===== config.mk =====
export PLATFORM = asap7
export DESIGN_NAME = alarm_seq_ctrl
export DESIGN_NICKNAME = d
export VERILOG_FILES = /design/src/rtl/alarm_pkg.sv /design/src/rtl/alarm_zone_debounce.sv /design/src/rtl/alarm_seq_ctrl.sv
export SDC_FILE = /design/constraint.sdc
export NUM_CORES = 1
export LEC_CHECK = 0
export BUFFER_PORTS_ARGS = -buffer_cell BUFx3_ASAP7_75t_R
export CORE_AREA = 0.5 0.5 12.4 12.6
export CORNER = WC
export CTS_CLUSTER_SIZE = 16
export DETAILED_ROUTE_END_ITERATION = 16
export DIE_AREA = 0 0 12.9 13.1
export GPL_TIMING_DRIVEN = 1
export SLEW_MARGIN = 40
export SYNTH_ARGS = -nofsm -noshare
export SYNTH_HDL_FRONTEND = slang
export SYNTH_HIERARCHICAL = 1
export SYNTH_MINIMUM_KEEP_SIZE = 0
export SYNTH_SLANG_ARGS = --single-unit

===== constraint.sdc =====
# times in ps, capacitances in fF
create_clock -name clk -period 610 [get_ports clk]
set_input_delay 91.5 -clock clk [delete_from_list [all_inputs] [get_ports clk]]
set_output_delay 91.5 -clock clk [all_outputs]
set_load 0.5 [all_outputs]

===== src/rtl/alarm_pkg.sv =====
// Shared definitions for the alarm controller family.
//   TMR_W          : width of the sequencing timer
//   TMR_ONE        : timer-width constant 1 (decrement / delay-1 loads)
//   alarm_state_t  : FSM state encoding (OFF=00, ARMED=01, TRIGGERED=10, ALARM_ON=11)
//   lowest_zone()  : index of the lowest set bit of a 4-bit trip vector
package alarm_pkg;

    localparam int unsigned TMR_W = 16;
    localparam logic [TMR_W-1:0] TMR_ONE = TMR_W'(1);

    typedef enum logic [1:0] {
        ST_OFF       = 2'b00,
        ST_ARMED     = 2'b01,
        ST_TRIGGERED = 2'b10,
        ST_ALARM_ON  = 2'b11
    } alarm_state_t;

    function automatic logic [1:0] lowest_zone(input logic [3:0] v);
        logic [1:0] idx;
        casez (v)
            4'b???1: idx = 2'd0;
            4'b??10: idx = 2'd1;
            4'b?100: idx = 2'd2;
            4'b1000: idx = 2'd3;
            default: idx = 2'd0;
        endcase
        return idx;
    endfunction

endpackage


===== src/rtl/alarm_zone_debounce.sv =====
// One-zone debouncer: zone_q rises on the edge where zone_raw has been
// sampled high for DEB_CYC consecutive edges and falls on the first low sample.
//   clk, rst_n : clock, asynchronous active-low reset
//   ena        : clock enable, registers hold when low
//   zone_raw   : raw sensor level
//   zone_q     : qualified zone level
module alarm_zone_debounce #(
    parameter logic [3:0] DEB_CYC = 4'd3
) (
    input  logic clk,
    input  logic rst_n,
    input  logic ena,
    input  logic zone_raw,
    output logic zone_q
);

    // Counts high samples already taken; saturates at DEB_CYC-1 once qualified.
    logic [3:0] cnt;

    always_ff @(posedge clk or negedge rst_n) begin
        if (!rst_n) begin
            cnt    <= '0;
            zone_q <= 1'b0;
        end else if (ena) begin
            if (!zone_raw) begin
                cnt    <= '0;
                zone_q <= 1'b0;
            end else if (cnt >= DEB_CYC - 4'd1) begin
                zone_q <= 1'b1;
            end else begin
                cnt <= cnt + 4'd1;
            end
        end
    end

endmodule


===== src/rtl/alarm_seq_ctrl.sv =====
// Alarm sequencing controller: arm with exit delay, per-zone debounce,
// entry delay for delayed zones, instant zone 0, bounded siren, coded disarm.
//   clk, rst_n              : clock, asynchronous active-low reset
//   ena                     : clock enable; low freezes everything and ignores requests
//   arm_req                 : arm request (OFF only)
//   disarm_req, code_ok     : disarm, qualified only when both high
//   zone_in, zone_mask      : raw zone levels (zone 0 instant), bypass mask
//   state, next_state       : registered state, combinational next state
//   alarm                   : siren, high while ALARM_ON
//   exit_active             : exit delay running
//   zone_id, zone_valid     : latched trip zone and its valid flag
module alarm_seq_ctrl
    import alarm_pkg::*;
#(
    parameter logic [TMR_W-1:0] EXIT_DLY  = 16'd1000,
    parameter logic [TMR_W-1:0] ENTRY_DLY = 16'd500,
    parameter logic [TMR_W-1:0] SIREN_MAX = 16'd4000,
    parameter logic [3:0]       DEB_CYC   = 4'd3
) (
    input  logic       clk,
    input  logic       rst_n,
    input  logic       ena,
    input  logic       arm_req,
    input  logic       disarm_req,
    input  logic       code_ok,
    input  logic [3:0] zone_in,
    input  logic [3:0] zone_mask,
    output logic [1:0] state,
    output logic [1:0] next_state,
    output logic       alarm,
    output logic       exit_active,
    output logic [1:0] zone_id,
    output logic       zone_valid
);

    alarm_state_t     state_q, state_d;
    logic [TMR_W-1:0] timer_q;
    logic             alarm_q, exit_q, zone_valid_q;
    logic [1:0]       zone_id_q;
    logic [3:0]       zone_q;
    logic [3:0]       trip;
    logic             disarm_ok;
    logic             timer_zero;

    for (genvar g = 0; g < 4; g++) begin : g_zone
        alarm_zone_debounce #(
            .DEB_CYC (DEB_CYC)
        ) u_deb (
            .clk      (clk),
            .rst_n    (rst_n),
            .ena      (ena),
            .zone_raw (zone_in[g]),
            .zone_q   (zone_q[g])
        );
    end

    assign disarm_ok  = disarm_req & code_ok;
    assign timer_zero = (timer_q == '0);
    // Trips are blind while disarmed and during the exit delay.
    assign trip = (state_q == ST_OFF || exit_q) ? '0 : (zone_q & ~zone_mask);

    always_comb begin
        state_d = state_q;
        if (ena) begin
            case (state_q)
                ST_OFF: begin
                    if (arm_req) state_d = ST_ARMED;
                end
                ST_ARMED: begin
                    if (disarm_ok)   state_d = ST_OFF;
                    else if (|trip)  state_d = trip[0] ? ST_ALARM_ON : ST_TRIGGERED;
                end
                ST_TRIGGERED: begin
                    if (disarm_ok)                   state_d = ST_OFF;
                    else if (trip[0] || timer_zero)  state_d = ST_ALARM_ON;
                end
                ST_ALARM_ON: begin
                    if (disarm_ok)       state_d = ST_OFF;
                    else if (timer_zero) state_d = ST_ARMED;
                end
                default: state_d = ST_OFF;
            endcase
        end
    end

    always_ff @(posedge clk or negedge rst_n) begin
        if (!rst_n) begin
            state_q      <= ST_OFF;
            timer_q      <= '0;
            alarm_q      <= 1'b0;
            exit_q       <= 1'b0;
            zone_id_q    <= '0;
            zone_valid_q <= 1'b0;
        end else if (ena) begin
            state_q <= state_d;
            alarm_q <= (state_d == ST_ALARM_ON);
            if (state_q != ST_OFF && disarm_ok) begin
                timer_q      <= '0;
                exit_q       <= 1'b0;
                zone_valid_q <= 1'b0;
            end else begin
                case (state_q)
                    ST_OFF: begin
                        if (arm_req) begin
                            timer_q <= EXIT_DLY - TMR_ONE;
                            exit_q  <= 1'b1;
                        end
                    end
                    ST_ARMED: begin
                        if (exit_q) begin
                            if (timer_zero) exit_q  <= 1'b0;
                            else            timer_q <= timer_q - TMR_ONE;
                        end else if (|trip) begin
                            zone_id_q    <= lowest_zone(trip);
                            zone_valid_q <= 1'b1;
                            timer_q      <= trip[0] ? (SIREN_MAX - TMR_ONE) : (ENTRY_DLY - TMR_ONE);
                        end
                    end
                    ST_TRIGGERED: begin
                        if (trip[0]) begin
                            zone_id_q <= 2'd0;
                            timer_q   <= SIREN_MAX - TMR_ONE;
                        end else if (timer_zero) begin
                            timer_q <= SIREN_MAX - TMR_ONE;
                        end else begin
                            timer_q <= timer_q - TMR_ONE;
                        end
                    end
                    ST_ALARM_ON: begin
                        // Timer rests at zero on the return to ARMED.
                        if (!timer_zero) timer_q <= timer_q - TMR_ONE;
                    end
                    default: timer_q <= '0;
                endcase
            end
        end
    end

    assign state       = state_q;
    assign next_state  = state_d;
    assign alarm       = alarm_q;
    assign exit_active = exit_q;
    assign zone_id     = zone_id_q;
    assign zone_valid  = zone_valid_q;

endmodule


==> results.md, run 1 <==
- Area delta synth->final: 20.19%
- Chip height: 13.10 um
- Non-filler cells, final: 470
- Final min period: 595.0 ps
- Fillers: 681
- Worst-Margin Slew: 133.0 ps
- Global-route wire length before repair: 1341 um
- DRT iter0 DRCs: 63
- Most common cell in the synthesized netlist: DFFASRHQNx1
- ANT cells: 0
- Placed wire-length estimate: 640.9 um
- Outcome: finished clean
- Clk pin slew, worst setup/hold paths: 38 ps
- TritonCTS clock tree: done
- Pins over their slew limit: 0
- Number of global-route vias before repair: 2830
- Final setup fails: 0
- Skew final: 5.368 ps
- GRT Total Usage: 0.06316
- Placed cells: 442
- Gr ovfl total: 0
- Yosys reg bits: 43
- Total CTS buffers: 5
- Worst reg-to-reg path cell count: 6
- H-tree depth: 2
- PostCTS Resize Cnt: 0
- Reg area: 16.30 um^2
- Initial Util: 0.2935
- Register-to-register setup slack: 114 ps
- WP data arrival: 504 ps
- Grt M2 use: 0.1437
- Worst EP required: 519 ps
- M3 Resource Use GR: 0.1330
- WHS: 20.85 ps
- Num rows: 44
- Largest net degree at the start of global routing: 33
- Rel. slew slack: 0.5844
- Clk buf depth: 2
- M4 Usage GRT: 0.01599
- Mapped Cells: 296
- Worst min path class: primary input to asynchronous set/reset pin
- Area of the multi-input gates: 21.90 um^2
- Ys async rst share: 1.000
- R2R Path End: timer_q[12]$_DFFE_PN0P_
- Synth area leaders: DFFASRHQNx1 (40%), OA21x2 (6.7%), AND2x2 (4.2%), INVx1 (4.2%), AO21x1 (4.0%)
- Global route hottest layer: M2
- Top FF cell, synth: DFFASRHQNx1
- Synth area leader: DFFASRHQNx1
- CP top delay family: simple AND/OR/NAND/NOR gates
- Mapped Area: 41.23 um^2
- Top-area cell type share of the netlist area: 0.3953
- Endpoints failing hold: 0
- Total Wirelength: 826 um
- IO Port Bufs: 22
- Critical-path top delay cell: DFFASRHQNx1
- Worst vdd rail ir drop: 0.001400 V
- Routed vias/inst: 6.436
- Critical path fanouts, max: 5
- Post-DRT Antenna Nets: 0
- Worst setup path startpoint: timer_q[9]$_DFFE_PN0P_
- Worst Path Buf+Inv: 1
- Share of cells above drive strength 1: 0.3770
- Most common library cells after synthesis: DFFASRHQNx1 (43), INVx1 (40), OA21x2 (27), AND2x2 (20), AO21x1 (19)
- PD cells: 6381 nW/um^2
- Count of different cell masters after synthesis: 43
- Leakage: 472.5 nW
- CP cell instances: AND5x1, AND4x2, NOR3x1, OA222x2, NAND2x1, OA21x2, BUFx3
- Highest clock rate: 1681 MHz
- Die X: 12.90 um
- Drt wl/cell: 1.757 um
- Max-Cap Viols: 0
- FF-to-FF Start: state[0]$_DFFE_PN0P_
- DR pass1 iterations: 4
- CTS sink cnt: 43
- Worst Setup EP: next_state[0]
- Fin crit share: 0.9755
- DR vias: 3025
- Worst-Skew Late Latency: 82 ps
- GPL Wtd Cong: 0.5406
- Critical path class: register to output pin
- Yosys warning count: 36
- DRC: 0
- Top Ports: 23
- Stages on worst setup path: 7
- Core Footprint: 140.5 um^2
- Avg Cell Area, Syn: 0.1393 um^2
- Worst setup EP type: output pin
- Die ar.: 169.0 um^2
- Worst stage delay on the critical path: 110 ps
- CTS root buf: BUFx4
- Sequential area share after synthesis: 0.3953
- Final net count: 395
- Critical Path Start Type: register
-- through the flow --
step	cell area [um^2]	TNS, ps	setup slack (ps)	utilization	total power, mW
2_1_floorplan	42.89	0	135.8	-	0.2387
3_3_place_gp	46.66	0	91.01	0.3321	0.2617
3_5_place_dp	47.12	0	88.30	0.3354	0.2632
4_1_cts	48.52	0	0.2945	0.3454	0.3103
5_1_grt	49.56	-1.028	-1.028	0.3527	0.3295
6_report	49.56	0	14.95	0.3527	0.3162
-- cell families (layout without fill, tap and decap cells) --
logic type	after synthesis	after routing	synth area share
other cells	5	43	0.005304
buf+inv	49	97	0.06825
simple gates	98	98	0.2369
compound gates	97	97	0.2793
flops	43	43	0.3953
fa+ha+maj	1	1	0.003182
xor+xnor	3	3	0.01167
-- state kept, by name (all words and copies together), names as in the netlist --
name                 cells
g_zone.u_deb/cnt        16
timer_q                 16
g_zone.u_deb/zone_q      4
state                    2
zone_id                  2
alarm                    1
exit_active              1
zone_valid               1
-- power breakdown --
part / switching, mW / internal (mW) / total, mW / leakage [nW]
registers: 0.0151 / 0.0775 / 0.0926 / 90.0
clock network: 0.0212 / 0.0218 / 0.0430 / 16.9
logic: 0.0870 / 0.0932 / 0.181 / 366
total: 0.123 / 0.192 / 0.316 / 472
-- worst min path at each step --
stage                                        from                                  to  cells after the start
4_1_cts                                     rst_n              timer_q[7]$_DFFE_PN0P_                      2
3_5_place_dp   g_zone[0].u_deb/cnt[2]$_DFFE_PN0P_  g_zone[0].u_deb/cnt[2]$_DFFE_PN0P_                      1
6_report                                    rst_n              timer_q[7]$_DFFE_PN0P_                      2
2_1_floorplan                               rst_n                   alarm$_DFFE_PN0P_                      0
5_1_grt                                     rst_n              timer_q[7]$_DFFE_PN0P_                      2
3_3_place_gp   g_zone[3].u_deb/cnt[2]$_DFFE_PN0P_  g_zone[3].u_deb/cnt[2]$_DFFE_PN0P_                      1
-- repair_timing --
item,4_1_cts,5_1_grt
cloned,0,0
endpoints found under the setup margin,1,1
setup buffers,5,14
hold endpoints to repair,7,0
hold buffers,1,0
pin swaps,0,1
-- cell usage in the layout (no fill, tap or decap), types with 3 or more instances in the layout --
cell | Yosys | layout
BUFx3 | 0 | 23
TIEHIx1 | 5 | 43
INVx1 | 40 | 40
BUFx2 | 1 | 22
AOI21x1 | 7 | 7
AND4x2 | 5 | 5
AND5x1 | 5 | 5
OR2x2 | 3 | 3
NOR2x1 | 16 | 16
OR3x1 | 7 | 7
AO22x1 | 4 | 4
AO21x1 | 19 | 19
NAND2x1 | 11 | 11
NAND3x1 | 3 | 3
AND2x2 | 20 | 20
OA21x2 | 27 | 27
OAI22x1 | 8 | 8
OAI21x1 | 6 | 6
OA211x2 | 4 | 4
AND3x2 | 4 | 4
BUFx4 | 0 | 5
AO21x2 | 5 | 5
AND3x1 | 9 | 9
OA22x2 | 4 | 4
AND4x1 | 9 | 9
DFFASRHQNx1 | 43 | 43
-- routing by layer --
| metal | vias to the layer above | wire length, um | part of all wire |
|---|---|---|---|
| M1 | 1171 | - | - |
| M2 | 1706 | 327 | 0.40 |
| M3 | 131 | 428 | 0.52 |
| M4 | 17 | 55 | 0.067 |
| M5 | 0 | 15 | 0.018 |
| M6 | 0 | 0 | 0 |
| M7 | - | 0 | 0 |
-- final cells by class --
class	instances	area share
Multi-Input combinational cell	199	0.4419
Sequential cell	43	0.3289
Timing Repair Buffer	47	0.08238
Tap cell	88	0.05178
Tie cell	43	0.03795
Inverter	42	0.03766
Clock buffer	7	0.01795
Clock inverter	1	0.001471
(Power assumes the default switching activity.)
==> inputs of run 2 (changes only) <==
- BUFFER_PORTS_ARGS: -buffer_cell BUFx3_ASAP7_75t_R -> unset
- DONT_BUFFER_PORTS: unset -> 1
==> run 2 against run 1 <==
  * Clock power fell by 5.3%
  * Die area unchanged
  * Critical path type unchanged
  * Core utilization down 2.8 points
  * Sequential cell count stayed put
  * Highest routed layer unchanged
  * Cell area decreased by 7.8%
  * Largest power group unchanged
  * Cell count down 9.4%
==> results.md, run 2 (synthesis results as in run 1) <==
- Outcome: finished clean
- Chip height: 13.10 um (unchanged)
- CTS sink cnt: 43 (unchanged)
- Gr ovfl total: 0 (unchanged)
- DR vias: 2882 (-4.7%)
- Final min period: 592.7 ps (-2.339 ps)
- NetSw: 0.1175 mW (-4.6%)
- Critical path fanouts, max: 6 (+1)
- Routed vias/inst: 6.765 (+5.1%)
- M4 WL: 70 um (+27%)
- Worst setup path startpoint: timer_q[3]$_DFFE_PN0P_
- Critical-path top delay cell: DFFASRHQNx1
- Worst setup EP type: output pin
- DRT M2 WL: 302 um (-7.6%)
- Highest clock rate: 1687 MHz (+0.39%)
- Clk pin slew, worst setup/hold paths: 39 ps (about the same)
- Critical Path Start Type: register
- Post-DRT Antenna Nets: 0 (unchanged)
- Unrepaired setup endpoints after global routing: no
- ANT cells: 0 (unchanged)
- Most frequent cells in the layout: DFFASRHQNx1 (43), TIEHIx1 (43), INVx1 (40)
- Global-route wire length before repair: 1285 um (-4.2%)
- Clk pwr share: 0.140 (+0.004)
- Rel. slew slack: 0.5746 (-0.009783)
- Initial Util: 0.2935 (unchanged)
- Worst vdd rail ir drop: 0.001305 V (-6.8%)
- Setup_tns: 0 ps (unchanged)
- Final Worst Setup Slack: 17.29 ps (+2.339 ps)
- Skew final: 5.137 ps (-0.2310 ps)
- Worst EP required: 519 ps (about the same)
- DRT iter0 DRCs: 67 (+6.3%)
- Worst-Margin Slew: 136.1 ps (+3.131 ps)
- Largest net degree at the start of global routing: 44 (+33%)
- Largest regs: g_zone.u_deb/cnt x16, timer_q x16, g_zone.u_deb/zone_q x4
- Drt wl/cell: 1.904 um (+8.3%)
- Pint: 0.1737 mW (-9.8%)
- Worst stage delay on the critical path: 121 ps (+11 ps)
- Final net count: 351 (-11%)
- Total Wirelength: 811 um (-1.8%)
- Max-Cap Viols: 0 (unchanged)
- Final setup fails: 0 (unchanged)
- Fin crit share: 0.9717 (-0.003834)
- Total CTS buffers: 5 (unchanged)
- FF-to-FF Start: state[0]$_DFFE_PN0P_
- Core Footprint: 140.5 um^2 (unchanged)
- Post-CTS Setup Repair Bufs: 0 (-5)
- CTS root buf: BUFx4
- DRC: 0 (unchanged)
- GPL Wtd Cong: 0.5456 (+0.92%)
- Worst-Skew Late Latency: 83 ps (about the same)
- Area delta synth->final: 10.79%
- H-tree depth: 2 (unchanged)
- Critical path class: register to output pin
- Worst min path class: primary input to asynchronous set/reset pin
- Pins over their slew limit: 0 (unchanged)
- Number of global-route vias before repair: 2671 (-5.6%)
- Top Ports: 23 (unchanged)
- Dpl ws: 116.5 ps (+28.19 ps)
- WHS: 6.073 ps (-14.78 ps)
- Combinational share of power: 0.522 (-0.049)
- Die X: 12.90 um (unchanged)
- PD cells: 6384 nW/um^2 (about the same)
- Die ar.: 169.0 um^2 (unchanged)
- Endpoints failing hold: 0 (unchanged)
- Share of cells above drive strength 1: 0.2959 (-0.08111)
- IO Port Bufs: 0 (-100%)
- Sequential power share: 0.338 (+0.045)
- TritonCTS clock tree: done
- Placed wire-length estimate: 613.8 um (-4.2%)
- DR pass1 iterations: 4 (unchanged)
- Clk buf depth: 2 (unchanged)
- Num rows: 44 (unchanged)
- CP cell instances: AND5x2, AND4x2, NOR3x1, OA222x2, NAND2x1, OA21x2
- Switch share: 0.4031 (+0.01322)
- GRT Total Usage: 0.06117 (-0.001985)
- Wire length on M3: 416 um (-2.8%)
- Hold_buf cts: 1 (unchanged)
- WP data arrival: 501 ps (-2 ps)
- Finished Core Util: 0.3251 (-0.02760)
- Leakage: 401.0 nW (-15%)
[run 2: changes by cell type in the layout (fill, tap and decap cells not counted)]
cell	delta
INVx4	+1
BUFx3	-23
BUFx2	-19
BUFx6f	+1
INVx3	-1
BUFx8	-1
BUFx12	-2
[run 2: final timing paths]
kind / to / cells past startpoint / slack [ps]
max: next_state[0] / 6 / 17
min: timer_q[2]$_DFFE_PN0P_ / 1 / 6
max reg2reg: timer_q[12]$_DFFE_PN0P_ / 6 / 120
min reg2reg: g_zone[3].u_deb/cnt[2]$_DFFE_PN0P_ / 1 / 92
max in group asynchronous: g_zone[3].u_deb/cnt[3]$_DFFE_PN0P_ / 1 / 564
min in group clk: g_zone[3].u_deb/cnt[1]$_DFFE_PN0P_ / 1 / 13
[run 2: power groups by stage]
stage          combinational, mW  sequential (mW)  clock (mW)
4_1_cts                    0.152           0.0985      0.0415
6_report                   0.152           0.0986      0.0407
3_5_place_dp               0.150            0.100           0
3_3_place_gp               0.150           0.0997           0
5_1_grt                    0.160            0.100      0.0437
2_1_floorplan              0.145           0.0940           0
[run 2: metal layers]
metal | vias to the layer above | part of all wire | GRT usage
M1 | 1083 | - | -
M2 | 1633 | 0.37 | 0.1311
M3 | 143 | 0.51 | 0.1278
M4 | 23 | 0.086 | 0.02339
M5 | 0 | 0.027 | 0.01468
M6 | 0 | 0 | 0
M7 | - | 0 | 0
[run 2: area by class of cell]
| cell class | count | area (um^2) |
|---|---|---|
| tie cells | 43 | 1.881 |
| fillers | 661 | 94.81 |
| repair buffers | 3 | 0.2916 |
| well taps | 88 | 2.566 |
| flip-flops and latches | 43 | 16.30 |
| multi-input cells | 199 | 21.90 |
| clock inverters | 1 | 0.08748 |
| inverters | 42 | 1.866 |
| clock buffers | 7 | 0.7873 |
[run 2: stage by stage]
step | instance area (um^2) | cells | power (mW)
2_1_floorplan | 42.89 | 334 | 0.2387
3_3_place_gp | 44.66 | 417 | 0.2498
3_5_place_dp | 44.66 | 417 | 0.2500
4_1_cts | 45.68 | 426 | 0.2919
5_1_grt | 45.68 | 426 | 0.3038
6_report | 45.68 | 426 | 0.2916
[run 2: worst max-delay path, delay by kind of cell (launching register included)]
family          cells  cell delay [ps]
compound gates      2               87
flops               1              121
simple gates        4              208
==> inputs of run 3 (changes only) <==
- CTS_CLUSTER_SIZE: 16 -> 8
- PLACE_DENSITY: unset -> 0.49
==> run 3 against run 2 <==
  * Clock skew increased by 0.99 ps
  * First-iteration DRC count grew 24%
  * Global-route usage rose by 0.15 points
  * Hold slack got worse by 2.8 ps
  * Critical endpoint unchanged
  * Largest cell class unchanged
==> results.md, run 3 (synthesis results as in run 1) <==
- Outcome: finished clean
- Critical path fanouts, max: 6 (unchanged)
- Skew final: 6.123 ps (+0.9863 ps)
- Critical Path Start Type: register
- Largest net degree at the start of global routing: 44 (unchanged)
- Worst-Margin Slew: 177.7 ps (+41.55 ps)
- Most frequent cells in the layout: DFFASRHQNx1 (43), TIEHIx1 (43), INVx1 (40)
- Rel. slew slack: 0.4448 (-0.1299)
- Critical-path top delay cell: DFFASRHQNx1
- Total CTS buffers: 5 (unchanged)
- Worst vdd rail ir drop: 0.001250 V (-4.2%)
- PD cells: 6437 nW/um^2 (+0.83%)
- Routed vias/inst: 6.606 (-2.4%)
- Total Wirelength: 829 um (+2.2%)
- Worst min path class: primary input to asynchronous set/reset pin
- Top Ports: 23 (unchanged)
- Area delta synth->final: 12.62%
- Clk pin slew, worst setup/hold paths: 41 ps (+2 ps)
- Max-Cap Viols: 0 (unchanged)
- DP Area: 44.66 um^2 (unchanged)
- GRT Total Usage: 0.06270 (+0.001524)
- H-tree depth: 2 (unchanged)
- Final net count: 361 (+2.8%)
- Gr ovfl total: 0 (unchanged)
- FF-to-FF Start: state[1]$_DFFE_PN0P_
- Die X: 12.90 um (unchanged)
- DRT M2 WL: 342 um (+13%)
- Unrepaired setup endpoints after global routing: no
- DRT iter0 DRCs: 83 (+24%)
- R2R Path End: timer_q[13]$_DFFE_PN0P_
- Die ar.: 169.0 um^2 (unchanged)
- Critical path class: register to output pin
- Final min period: 591.0 ps (-1.735 ps)
- Highest clock rate: 1692 MHz (+0.29%)
- Number of global-route vias before repair: 2644 (-1.0%)
- Global-route wire length before repair: 1321 um (+2.8%)
- Worst reg-to-reg path cell count: 6 (unchanged)
- Leakage: 412.5 nW (+2.9%)
- Initial Util: 0.2935 (unchanged)
- Worst-Skew Late Latency: 84 ps (about the same)
- DR vias: 2880 (-0.069%)
- GPL Wtd Cong: 0.5272 (-3.4%)
- Num rows: 44 (unchanged)
- DR pass1 iterations: 3 (-1)
- M4 WL: 60 um (-14%)
- Worst stage delay on the critical path: 122 ps (about the same)
- CTS root buf: BUFx4
- Worst setup EP type: output pin
- Chip height: 13.10 um (unchanged)
- Fin crit share: 0.9688 (-0.002844)
- Largest regs: g_zone.u_deb/cnt x16, timer_q x16, g_zone.u_deb/zone_q x4
- CP cell instances: AND5x2, AND4x2, NOR3x1, OA222x2, NAND2x1, OA21x2
- Clk buf depth: 2 (unchanged)
- Worst Path Buf+Inv: 0 (unchanged)
- Share of cells above drive strength 1: 0.3161 (+0.02023)
- CP top delay family: simple AND/OR/NAND/NOR gates
- Placed wire-length estimate: 628.8 um (+2.4%)
- Post-DRT Antenna Nets: 0 (unchanged)
- Core Footprint: 140.5 um^2 (unchanged)
- ANT cells: 0 (unchanged)
- Register-to-register setup slack: 105 ps (-15 ps)
- Endpoints failing hold: 0 (unchanged)
- IO Port Bufs: 0 (unchanged)
- Final setup fails: 0 (unchanged)
- WP data arrival: 499 ps (-2 ps)
- TritonCTS clock tree: done
- Wire length on M3: 406 um (-2.4%)
- Fin area: 46.44 um^2 (+1.7%)
- WHS: 3.287 ps (-2.785 ps)
- Drt wl/cell: 1.901 um (-0.13%)
- Setup_tns: 0 ps (unchanged)
- Worst EP required: 519 ps (about the same)
- CTS sink cnt: 43 (unchanged)
- Pins over their slew limit: 0 (unchanged)
- DRC: 0 (unchanged)
-- run 3: cell count changes in the layout (fill, tap and decap cells not counted) --
cell,previous run,this run
BUFx2,3,11
INVx4,1,2
BUFx3,0,1
-- run 3: area by class of cell --
| cell class | count | area [um^2] |
|---|---|---|
| repair buffers | 13 | 1.035 |
| multi-input cells | 199 | 21.90 |
| inverters | 42 | 1.866 |
| clock buffers | 6 | 0.7144 |
| fillers | 700 | 94.06 |
| well taps | 88 | 2.566 |
| flip-flops and latches | 43 | 16.30 |
| clock inverters | 2 | 0.1750 |
| tie cells | 43 | 1.881 |
-- run 3: timing repair --
item,CTS,global route
hold buffers,1,0
endpoints found under the setup margin,0,2
setup buffers,0,10
endpoints found under the hold margin,43,0
-- run 3: worst max path at each step --
| stage | start | end | depth (start not counted) | slack [ps] |
|---|---|---|---|---|
| 6_report | timer_q[6]$_DFFE_PN0P_ | next_state[0] | 6 | 19 |
| 4_1_cts | timer_q[5]$_DFFE_PN0P_ | next_state[0] | 6 | 10 |
| 3_3_place_gp | timer_q[5]$_DFFE_PN0P_ | next_state[0] | 6 | 108 |
| 3_5_place_dp | timer_q[3]$_DFFE_PN0P_ | next_state[0] | 6 | 111 |
| 2_1_floorplan | timer_q[5]$_DFFE_PN0P_ | next_state[0] | 6 | 136 |
| 5_1_grt | timer_q[8]$_DFFE_PN0P_ | next_state[0] | 6 | 1 |
-- run 3: power breakdown --
group	total [mW]	leakage [nW]	internal, mW	switching [mW]
combinational	0.160	307	0.0826	0.0773
sequential	0.0976	90.0	0.0774	0.0201
clock	0.0411	15.3	0.0183	0.0228
-- run 3: stage by stage --
step | worst slack [ps] | instances | total power, mW | utilization
6_report | 19.03 | 436 | 0.2989 | 0.3305
3_3_place_gp | 108.4 | 417 | 0.2514 | 0.3179
3_5_place_dp | 111.0 | 417 | 0.2516 | 0.3179
4_1_cts | 10.07 | 426 | 0.2943 | 0.3252
5_1_grt | 1.365 | 436 | 0.3124 | 0.3305
2_1_floorplan | 135.8 | 334 | 0.2387 | -
-- run 3: metal layers --
layer  global-route usage  vias up  share of wire
M4                0.02483       21          0.072
M2                 0.1402     1650           0.41
M6                      0        0              0
M5                0.01442        0          0.024
M1                      -     1103              -
M3                 0.1257      106           0.49
M7                      0        -              0
